--- src/rtl/spi_cmd_ctrl.sv ---
// spi_cmd_ctrl: SD-card SPI command sequencer with R1 response polling.
// Drives an external byte shifter and detects byte boundaries from its bit index.
module spi_cmd_ctrl #(
   parameter int CLK_DIV = 4,
   parameter int NCR_MAX = 8
) (
   input  logic        clk,
   input  logic        rst,
   input  logic        start,
   input  logic [5:0]  cmd_idx,
   input  logic [31:0] cmd_arg,
   input  logic [6:0]  crc7,
   output logic        busy,
   output logic        done,
   output logic [7:0]  resp,
   output logic        timeout,
   output logic        sclk,
   output logic        sclk_fall,
   output logic        spi_en,
   output logic [7:0]  spi_byte,
   input  logic [2:0]  spi_state,
   input  logic        miso,
   output logic        cs_n
);
   typedef enum logic [1:0] {IDLE, CMD, RESP, DONE} state_t;
   state_t      st;
   logic [7:0]  div, rx, ncr;
   logic [2:0]  bidx;
   logic [31:0] arg_q;
   logic [6:0]  crc_q;
   logic        tick, bnd, fin;
   logic [7:0]  nxt;
   assign tick = div == 8'(CLK_DIV - 1);
   assign bnd  = sclk_fall && spi_state == 3'd0;
   // byte following the one currently being shifted out
   assign nxt  = bidx == 3'd0 ? arg_q[31:24] :
                 bidx == 3'd1 ? arg_q[23:16] :
                 bidx == 3'd2 ? arg_q[15:8]  :
                 bidx == 3'd3 ? arg_q[7:0]   : {crc_q, 1'b1};
   assign fin  = st == RESP && bnd && (!rx[7] || ncr == 8'(NCR_MAX - 1));
   always_ff @(posedge clk or negedge rst) begin
      if (!rst) begin
         st        <= IDLE;
         div       <= '0;
         rx        <= 8'hFF;
         ncr       <= '0;
         bidx      <= '0;
         arg_q     <= '0;
         crc_q     <= '0;
         busy      <= 1'b0;
         done      <= 1'b0;
         resp      <= 8'hFF;
         timeout   <= 1'b0;
         sclk      <= 1'b0;
         sclk_fall <= 1'b0;
         spi_en    <= 1'b0;
         spi_byte  <= 8'hFF;
         cs_n      <= 1'b1;
      end else begin
         sclk_fall <= 1'b0;
         done      <= 1'b0;
         case (st)
            IDLE: if (start) begin
               arg_q    <= cmd_arg;
               crc_q    <= crc7;
               spi_byte <= {2'b01, cmd_idx};
               bidx     <= '0;
               div      <= '0;
               st       <= CMD;
               cs_n     <= 1'b0;
               spi_en   <= 1'b1;
               busy     <= 1'b1;
            end
            CMD, RESP: begin
               div <= tick ? 8'd0 : div + 8'd1;
               if (tick) begin
                  sclk      <= ~sclk;
                  sclk_fall <= sclk;
                  if (!sclk) rx <= {rx[6:0], miso};
               end
               if (bnd && st == CMD) begin
                  bidx     <= bidx + 3'd1;
                  spi_byte <= bidx == 3'd5 ? 8'hFF : nxt;
                  if (bidx == 3'd5) begin
                     st  <= RESP;
                     ncr <= '0;
                  end
               end
               if (bnd && st == RESP && rx[7]) ncr <= ncr + 8'd1;
               // a valid response outranks the poll limit at the same boundary
               if (fin) begin
                  resp      <= rx[7] ? 8'hFF : rx;
                  timeout   <= rx[7];
                  st        <= DONE;
                  done      <= 1'b1;
                  spi_en    <= 1'b0;
                  cs_n      <= 1'b1;
                  spi_byte  <= 8'hFF;
                  sclk      <= 1'b0;
                  sclk_fall <= 1'b0;
                  div       <= '0;
               end
            end
            DONE: begin
               st   <= IDLE;
               busy <= 1'b0;
            end
            default: st <= IDLE;
         endcase
      end
   end
endmodule

--- config.mk ---
export PLATFORM = ihp-sg13g2
export DESIGN_NAME = spi_cmd_ctrl
export DESIGN_NICKNAME = d
export VERILOG_FILES = /design/src/rtl/spi_cmd_ctrl.sv
export SDC_FILE = /design/constraint.sdc
export NUM_CORES = 1
export LEC_CHECK = 0
export ABC_AREA = 1
export BUFFER_PORTS_ARGS = -buffer_cell sg13g2_buf_2
export CORE_ASPECT_RATIO = 0.8
export CORE_MARGIN = 30
export CORE_UTILIZATION = 45
export CTS_BUF_LIST = sg13g2_buf_2 sg13g2_buf_4 sg13g2_buf_8
export DETAILED_ROUTE_END_ITERATION = 8
export PLACE_DENSITY = 0.7
export SYNTH_ARGS = -nofsm -noshare
export SYNTH_HDL_FRONTEND = slang
export SYNTH_SLANG_ARGS = --single-unit
--- constraint.sdc ---
create_clock -name clk -period 0.99 [get_ports clk]
set_input_delay 0 -clock clk [delete_from_list [all_inputs] [get_ports clk]]
set_output_delay 0 -clock clk [all_outputs]
set_load 0.02 [all_outputs]
# Word-level counts from Yosys, hierarchy flattened
# Index checks and enable logic that the tools add are counted.
[word_totals] ff_bits=91 latch_bits=0 ram_bits=0 mem_bits_ro=0 inputBits=52 output_inout_bits=23 wordCells=100 memories=0
[classes] addsub=3 n_mul=0 div=0 order_cmp=0 n_eq_ne=14 shifts=0 n_mux=39 bitwise_logic=1 reduce_logical=27
[op_table] cell="two-way mux 8 bit" n=15
[op_table] cell="case mux 8 bit (2 select lines)" n=2
[op_table] cell="AND reduction 3 bit" n=6
[op_table] cell="adder 8 x 1 -> 8 bit, second input constant" n=2
[op_table] cell="two-way mux 1 bit" n=11
[op_table] cell="AND reduction 2 bit" n=5
[op_table] cell="nonzero test 2 bit" n=5
[op_table] cell="== test 8 x 2 -> 1 bit, second input constant" n=1
[op_table] cell="== test 8 x 3 -> 1 bit, second input constant" n=1
[op_table] cell="two-way mux 2 bit" n=4
[op_table] cell="== test 3 x 2 -> 1 bit, second input constant" n=2
[op_table] cell="zero test 3 bit" n=2
[op_table] cell="two-way mux 3 bit" n=2
[op_table] cell="!= test 2 bit, second input constant" n=3
[op_table] cell="!= test 3 bit, second input constant" n=2
[op_table] cell="case mux 1 bit (2 select lines)" n=3
[op_table] cell="case mux 2 bit (3 select lines)" n=1
[op_table] cell="case mux 3 bit (2 select lines)" n=1
[op_table] cell="logical AND 1 bit" n=5
[op_table] cell="== test 2 bit, second input constant" n=2
[op_table] cell="adder 3 x 1 -> 3 bit, second input constant" n=1
[op_table] cell="== test 3 x 1 -> 1 bit, second input constant" n=1
[op_table] cell="== test 3 bit, second input constant" n=1
[op_table] cell="== test 2 x 1 -> 1 bit, second input constant" n=1
[op_table] cell="other kinds (5)" n=5

# Logic depth before layout (Yosys ltp)
# Gate-level depths: netlist of the first run.
[depth] word_depth=9 ltp_mapped=12 depth_no_buf=11

# Worst setup path before layout of the first run
# No wires, ideal clock.
[synth_timing] kind="register to register" start="register sclk_fall" end="register spi_byte[5]" setup_time_ns=0.118 t_arrival_ns=0.872 t_required_ns=0.872 path_slack_ns=0.000 stages_incl_launch_ff=9 path_buffers=1 period_less_slack_ns=0.990 cell_sequence="dfrbpq_1 nand3b_1 nor2b_2 nand2_2 nand3_1 buf_1 nor2_1 nor2_1 nor2b_1"
[synth_via] elab_chain_cells=5 word_cells_on_any_way=8 classes_between="eq/ne (1); mux (2); reduce/logical (5)"
[synth_lines] item="from (decl)" line_no="18" text="output logic sclk_fall,"
[synth_lines] item="from (signal assigned)" line_no="78" text="sclk_fall <= sclk;"
[synth_lines] item="logical AND 1 bit *" line_no="34" text="assign bnd = sclk_fall && spi_state == 3'd0;"
[synth_lines] item="logical AND 1 bit (2 in a row)" line_no="40" text="assign fin = st == RESP && bnd && (!rx[7] || ncr == 8'(NCR_MAX - 1));"
[synth_lines] item="!= test 3 bit (no source line) / two-way mux 8 bit (equally long branches)"
[synth_lines] item="AND reduction 3 bit (no source line) / case mux 8 bit (2 select lines) (equally long branches)"
[synth_lines] item="to (signal assigned)" line_no="66" text="spi_byte <= {2'b01, cmd_idx};"
[synth_lines] item="to (signal assigned)" line_no="83" text="spi_byte <= bidx == 3'd5 ? 8'hFF : nxt;"
[synth_lines] item="to (decl)" line_no="20" text="output logic [7:0] spi_byte,"
# Every way passes the cells marked *; elsewhere a longest branch is shown, timed or not.
# A chain may end at the register's enable or synchronous reset.

# Final worst setup path of the first run
[layout_timing] start="register st[1]" end="register spi_byte[7]"
[layout_via] elab_chain_cells=5 word_cells_on_any_way=13 classes_between="eq/ne (4); mux (2); reduce/logical (7)"
[layout_lines] item="from (decl)" line_no="26" text="state_t st;"
[layout_lines] item="from (signal assigned)" line_no="43" text="st <= IDLE;"
[layout_lines] item="from (signal assigned)" line_no="69" text="st <= CMD;"
[layout_lines] item="from (signal assigned)" line_no="85" text="st <= RESP;"
[layout_lines] item="== test 2 bit" line_no="40, 62"
[layout_lines] item="logical AND 1 bit (2 in a row)" line_no="40"
[layout_lines] item="!= test 3 bit (no source line) / two-way mux 8 bit (equally long branches)"
[layout_lines] item="AND reduction 3 bit (no source line) / case mux 8 bit (2 select lines) (equally long branches)"
# Several ways; a longest one is shown, not always the timed one.

==> results.txt, run 1 <==
GPL Wtd Cong - 0.532
Worst-Margin Slew - 0.224 ns
synthesized area - 7870 um^2
chip width - 208 um
Core ar. - 17300 um^2
failing checks - fanout limit, setup timing
worst r2r src - st[1]
Total GRT Usage - 6.46%
number of global-route vias before repair - 4221
height of the chip - 178 um
Ant. Diodes - 0
Worst Reg-to-Reg Cells - 9
Max H-tree Level - 4
Slew Limit Fails - 0
Via density - 5.38
Fmax - 917 MHz
CTS Sinks - 91
Starting Density - 45.6%
Tmin final - 1.09 ns
CTS tree - built
Static Leak - 483 nW
Yosys Warn Count - 1
Gate Count Post-Synth - 481
Arrival @ worst endpoint - 1.20 ns
ys flop type - dfrbpq_1
Hold Path Class - input pin to asynchronous set/reset pin
overflow left after global routing - 0
pin count of the biggest net entering global routing - 17
maximum resistive drop on vdd - 0.0161 V
CP Launch Type - flop
final count of hold timing violations - 0
crit-path max FO - 7
Yosys reg bits - 91
Distinct cells, synth - 27
status - finished with violations
Tapcells - 0
R2R Setup Slk - -0.10 ns
Buffers on Ports - 74
share of layout cells above drive strength 1 - 29.8%
detailed-route wire length per cell - 24.3 um
TritonRoute pass-1 iters - 4
PD cells - 1200 nW/um^2
Final setup viols - 53
Worst setup EP type - flop
Reg clk slew, reported paths - 0.03 ns
FP Rows - 31
PnR Total Power - 13.3 mW
Seq/Total Area, Yosys - 56.7%
unrepaired setup endpoints after global routing - yes
first-pass GRT wire length - 27400 um
Syn Area/Cell - 16.4 um^2
Max Cap Viol - 0
I/O pin count - 75
worst-skew pair later-pin latency - 0.23 ns
Reg-to-Reg End - spi_byte[7]
nets - 774
Crit Path Class - flop to flop
initial antenna violation count - 0
period utilization - 110%
Vias - 3899
die area - 37100 um^2
slew margin rel. - 91.1%
pre-CTS setup slack - -0.136 ns
Layout Skew - 0.00842 ns
area delta synth->final - 40.0%
Initial DRC Count - 140
WL final - 17600 um
Routed Antenna Nets - 0
DP HPWL - 13100 um
Synthesized Nets - 533
pins over their fanout limit - 1
root buffer cell - buf_8
CTS buffer count - 17
DRC errors left - 0
Clock Path Buffers - 2
CP required - 1.10 ns
setup ws final - -0.100 ns
==> where the power goes <==
part / switching [mW] / internal [mW] / total [mW]
logic: 2.05 / 1.87 / 3.92
clock network: 0.929 / 1.27 / 2.19
registers: 0.442 / 6.71 / 7.15
==> how the worst max path moves through the flow <==
stage                   start           to  slack [ns]
floorplan           sclk_fall  spi_byte[5]      0.0002
finish                  st[1]  spi_byte[7]       -0.10
global placement      bidx[0]  spi_byte[5]       -0.07
detailed placement    bidx[0]  spi_byte[5]       -0.14
global route          bidx[0]  spi_byte[5]       -0.18
CTS                    ncr[0]  spi_byte[5]       -0.07
==> layout make-up <==
| type | instances | area, um^2 |
|---|---|---|
| fillers | 846 | 6250 |
| flip-flops and latches | 91 | 4480 |
| multi-input cells | 303 | 2990 |
| repair buffers | 239 | 2680 |
| inverters | 70 | 437 |
| clock buffers | 17 | 401 |
| clock inverters | 5 | 27.2 |
==> layer usage <==
| layer | share of wire, % | wire, um | vias up | track usage [%] |
|---|---|---|---|---|
| Metal1 | - | - | 2101 | - |
| Metal2 | 53 | 9370 | 1720 | 15.8 |
| Metal3 | 44 | 7740 | 76 | 10.6 |
| Metal4 | 2.7 | 480 | 2 | 0 |
| Metal5 | 0.20 | 35 | - | 0 |
==> cells in the mapped netlist (6+ instances only) <==
library cell	count	area share, %
a21oi_1	35	4.0
buf_1	9	0.83
dfrbpq_1	91	57
inv_1	63	4.4
mux2_1	24	5.5
nand2_1	70	6.5
nand2_2	8	1.1
nand2b_1	15	1.7
nand3_1	25	2.9
nor2_1	50	4.6
nor2_2	6	0.83
o21ai_1	43	5.0
==> sequential cells by signal, summed over array words and instances, names as in the netlist <==
register,flops
arg_q,32
bidx,3
busy,1
crc_q,7
cs_n,1
div,8
done,1
ncr,8
resp,8
rx,8
sclk,1
sclk_fall,1
spi_byte,8
spi_en,1
st,2
timeout,1
==> critical path, cell delays in order (launching register included) <==
cell and delay (ns):
dfrbpq_2 0.21, inv_2 0.06, nor2_2 0.07, nor2b_2 0.13, nand2_2 0.12, nand2_2 0.11
nand2_2 0.10, inv_4 0.08, nor2_2 0.05, a21oi_2 0.05
==> cells in the final DEF (no fill, tap or decap) <==
cell type      instances
and2_1                 1
nor2_2                18
buf_2                 96
dlygate4sd3_1         40
inv_4                  3
a22oi_1                5
a21oi_1               26
nand2b_2               1
nand2b_1              14
nor3_2                 2
nand2_2               16
nor2_1                38
dfrbpq_2              10
inv_8                  2
xor2_1                 1
o21ai_1               43
nor4_1                 1
a21oi_2                9
mux2_1                24
buf_4                 11
nand3b_1               2
a21o_1                 3
nor4_2                 1
nor2b_1                4
buf_8                 35
buf_1                 73
nor3_1                 1
inv_2                  8
buf_16                 1
nor2b_2                3
nand3_1               25
nand2_1               62
inv_1                 62
dfrbpq_1              81
xnor2_1                3
==> what timing repair did <==
| item | CTS | global route |
|---|---|---|
| pin swaps | 12 | 28 |
| resized for setup | 39 | 53 |
| hold endpoints to repair | 40 | 0 |
| setup buffers | 9 | 13 |
| setup endpoints to repair | 62 | 72 |
| hold buffers | 40 | 0 |
==> through the flow <==
stage | util [%] | instance area [um^2] | setup TNS (ns) | hold WS, ns | cells
6_report | 63.8 | 11000 | -1.88 | 0.0364 | 725
5_1_grt | 63.8 | 11000 | -6.69 | 0.0152 | 725
3_5_place_dp | 53.8 | 9300 | -3.69 | 0.165 | 642
2_1_floorplan | - | 7870 | 0 | 0.0813 | 481
4_1_cts | 61.6 | 10600 | -1.20 | 0.0216 | 713
3_3_place_gp | 53.8 | 9300 | -1.95 | 0.147 | 642
==> kinds of logic after synthesis <==
family                 Yosys count  synth area share (%)
AO/OA/AOI/OAI                   86                  10.2
XOR/XNOR                         4                 0.738
buffers and inverters           87                  7.24
flip-flops                      91                  56.7
multiplexers                    24                  5.53
AND/OR/NAND/NOR                189                  19.7
(Power assumes the default switching activity.)
==> run 2: changes to the inputs <==
--- a/config.mk
+++ b/config.mk
@@ -12,7 +12,7 @@
 export CORE_UTILIZATION = 45
 export CTS_BUF_LIST = sg13g2_buf_2 sg13g2_buf_4 sg13g2_buf_8
 export DETAILED_ROUTE_END_ITERATION = 8
-export PLACE_DENSITY = 0.7
+export PLACE_DENSITY = 0.67
 export SYNTH_ARGS = -nofsm -noshare
 export SYNTH_HDL_FRONTEND = slang
 export SYNTH_SLANG_ARGS = --single-unit
==> constraint.sdc (replaced) <==
create_clock -name clk -period 1.25 [get_ports clk]
set_input_delay 0 -clock clk [delete_from_list [all_inputs] [get_ports clk]]
set_output_delay 0 -clock clk [all_outputs]
set_load 0.02 [all_outputs]
==> results.txt, run 2 (synthesis results as in run 1) <==
status - finished with violations
failing checks - fanout limit
Final setup viols - 0
PD cells - 1010 nW/um^2
Ant. Diodes - 0
fin cells - 640
unrepaired setup endpoints after global routing - no
Arrival @ worst endpoint - 1.27 ns
most common cell after layout, fill and taps aside - dfrbpq_1
CTS buffer count - 17
most frequent cells in the layout - dfrbpq_1 (91), buf_2 (78), nand2_1 (70)
Layout Skew - 0.00324 ns
number of global-route vias before repair - 3912
Reg clk slew, reported paths - 0.03 ns
slew margin rel. - 90.0%
share of layout cells above drive strength 1 - 19.7%
Crit path top cell by count - nor2_1
TritonRoute pass-1 iters - 4
height of the chip - 178 um
DRC errors left - 0
DP HPWL - 12700 um
Worst-Margin Slew - 0.251 ns
fin util - 56.9%
Fmax - 862 MHz
Routed Antenna Nets - 0
chip width - 208 um
Tmin final - 1.16 ns
Setup TNS - 0 ns
Clock Path Buffers - 2
Placed Area - 8710 um^2
Total GRT Usage - 6.01%
WL final - 16100 um
Max H-tree Level - 4
GPL Wtd Cong - 0.510
CP required - 1.36 ns
die area - 37100 um^2
max reg flops - 32
final count of hold timing violations - 0
maximum resistive drop on vdd - 0.0202 V
Vias - 3543
Placed Cells - 578
Slowest cell on crit path - dfrbpq_1
CTS tree - built
CP Launch Type - flop
DR WL Metal3 - 7700 um
Largest Register - arg_q
Metal4 WL - 158 um
I/O pin count - 75
Static Leak - 529 nW
Starting Density - 45.6%
first-pass GRT wire length - 25200 um
Core ar. - 17300 um^2
Crit Path Class - flop to flop
WL Metal2 - 8180 um
area delta synth->final - 24.8%
Final Instance Area - 9820 um^2
Via density - 5.54
Hold Path Class - input pin to asynchronous set/reset pin
crit-path max FO - 8
CTS Sinks - 91
overflow left after global routing - 0
Tapcells - 0
pin count of the biggest net entering global routing - 17
crit-path cells - inv_4, nand2_2, nor2_2, buf_1, a21oi_1, o21ai_1, nand2_1, nor2_1, nor2_1, nor2_1
detailed-route wire length per cell - 25.1 um
Slew Limit Fails - 0
PnR Total Power - 9.91 mW
root buffer cell - buf_8
Worst setup EP type - flop
initial antenna violation count - 0
period utilization - 92.8%
Max Cap Viol - 0
Buffers on Ports - 74
FP Rows - 31
crit-path max cell delay - 0.25 ns
worst-skew pair later-pin latency - 0.23 ns
Initial DRC Count - 105
pins over their fanout limit - 1
nets - 689
[run 2: changes by cell type in the layout (fill, tap and decap cells not counted), sizes merged]
cell / delta
buf: -85
[run 2: repair_timing]
action / 4_1_cts / 5_1_grt
gates resized for setup: 0 / 8
hold buffers: 40 / 0
endpoints found under the setup margin: 0 / 22
setup buffers: 0 / 0
hold endpoints to repair: 40 / 0
[run 2: final timing paths]
path	startpoint	to	slack, ns	depth (start not counted)
worst max-delay path	bidx[0]	spi_byte[4]	0.09	10
worst min-delay path	rst	resp[2]	0.03	1
worst max register to register	bidx[0]	spi_byte[4]	0.09	10
worst min register to register	rx[5]	rx[5]	0.29	2
max in group asynchronous	rst	arg_q[7]	0.75	3
min in group clk	start	div[7]	0.03	4
[run 2: per-layer routing]
metal / part of all wire (%) / GRT usage, % / vias up
Metal1: - / - / 1925
Metal2: 51 / 14.0 / 1580
Metal3: 48 / 10.4 / 36
Metal4: 0.98 / 0 / 2
Metal5: 0.087 / 0 / -
[run 2: power breakdown]
group          total (mW)  switching (mW)  internal [mW]
logic                2.52            1.41           1.11
clock network        1.74           0.734           1.00
registers            5.65           0.356           5.30
total                9.91            2.50           7.41
[run 2: critical path, delay by kind of cell, from the launching register on]
family,cells,cell delay [ns]
flops,1,0.25
simple gates,6,0.47
buf+inv,2,0.20
compound gates,2,0.13
[run 2: cell type report]
| class | count | area, um^2 |
|---|---|---|
| clock buffer | 17 | 401 |
| clock inverter | 5 | 27.2 |
| fill | 938 | 7450 |
| inverter | 70 | 406 |
| multi-input combinational | 303 | 2860 |
| sequential | 91 | 4460 |
| timing repair buffer | 154 | 1670 |
[run 2: metrics by stage]
stage | hold slack [ns] | setup slack [ns]
floorplan | 0.0813 | 0.260
global placement | 0.150 | 0.0819
detailed placement | 0.156 | 0.0659
CTS | 0.0211 | 0.0537
global route | 0.0148 | 0.00159
finish | 0.0285 | 0.0899
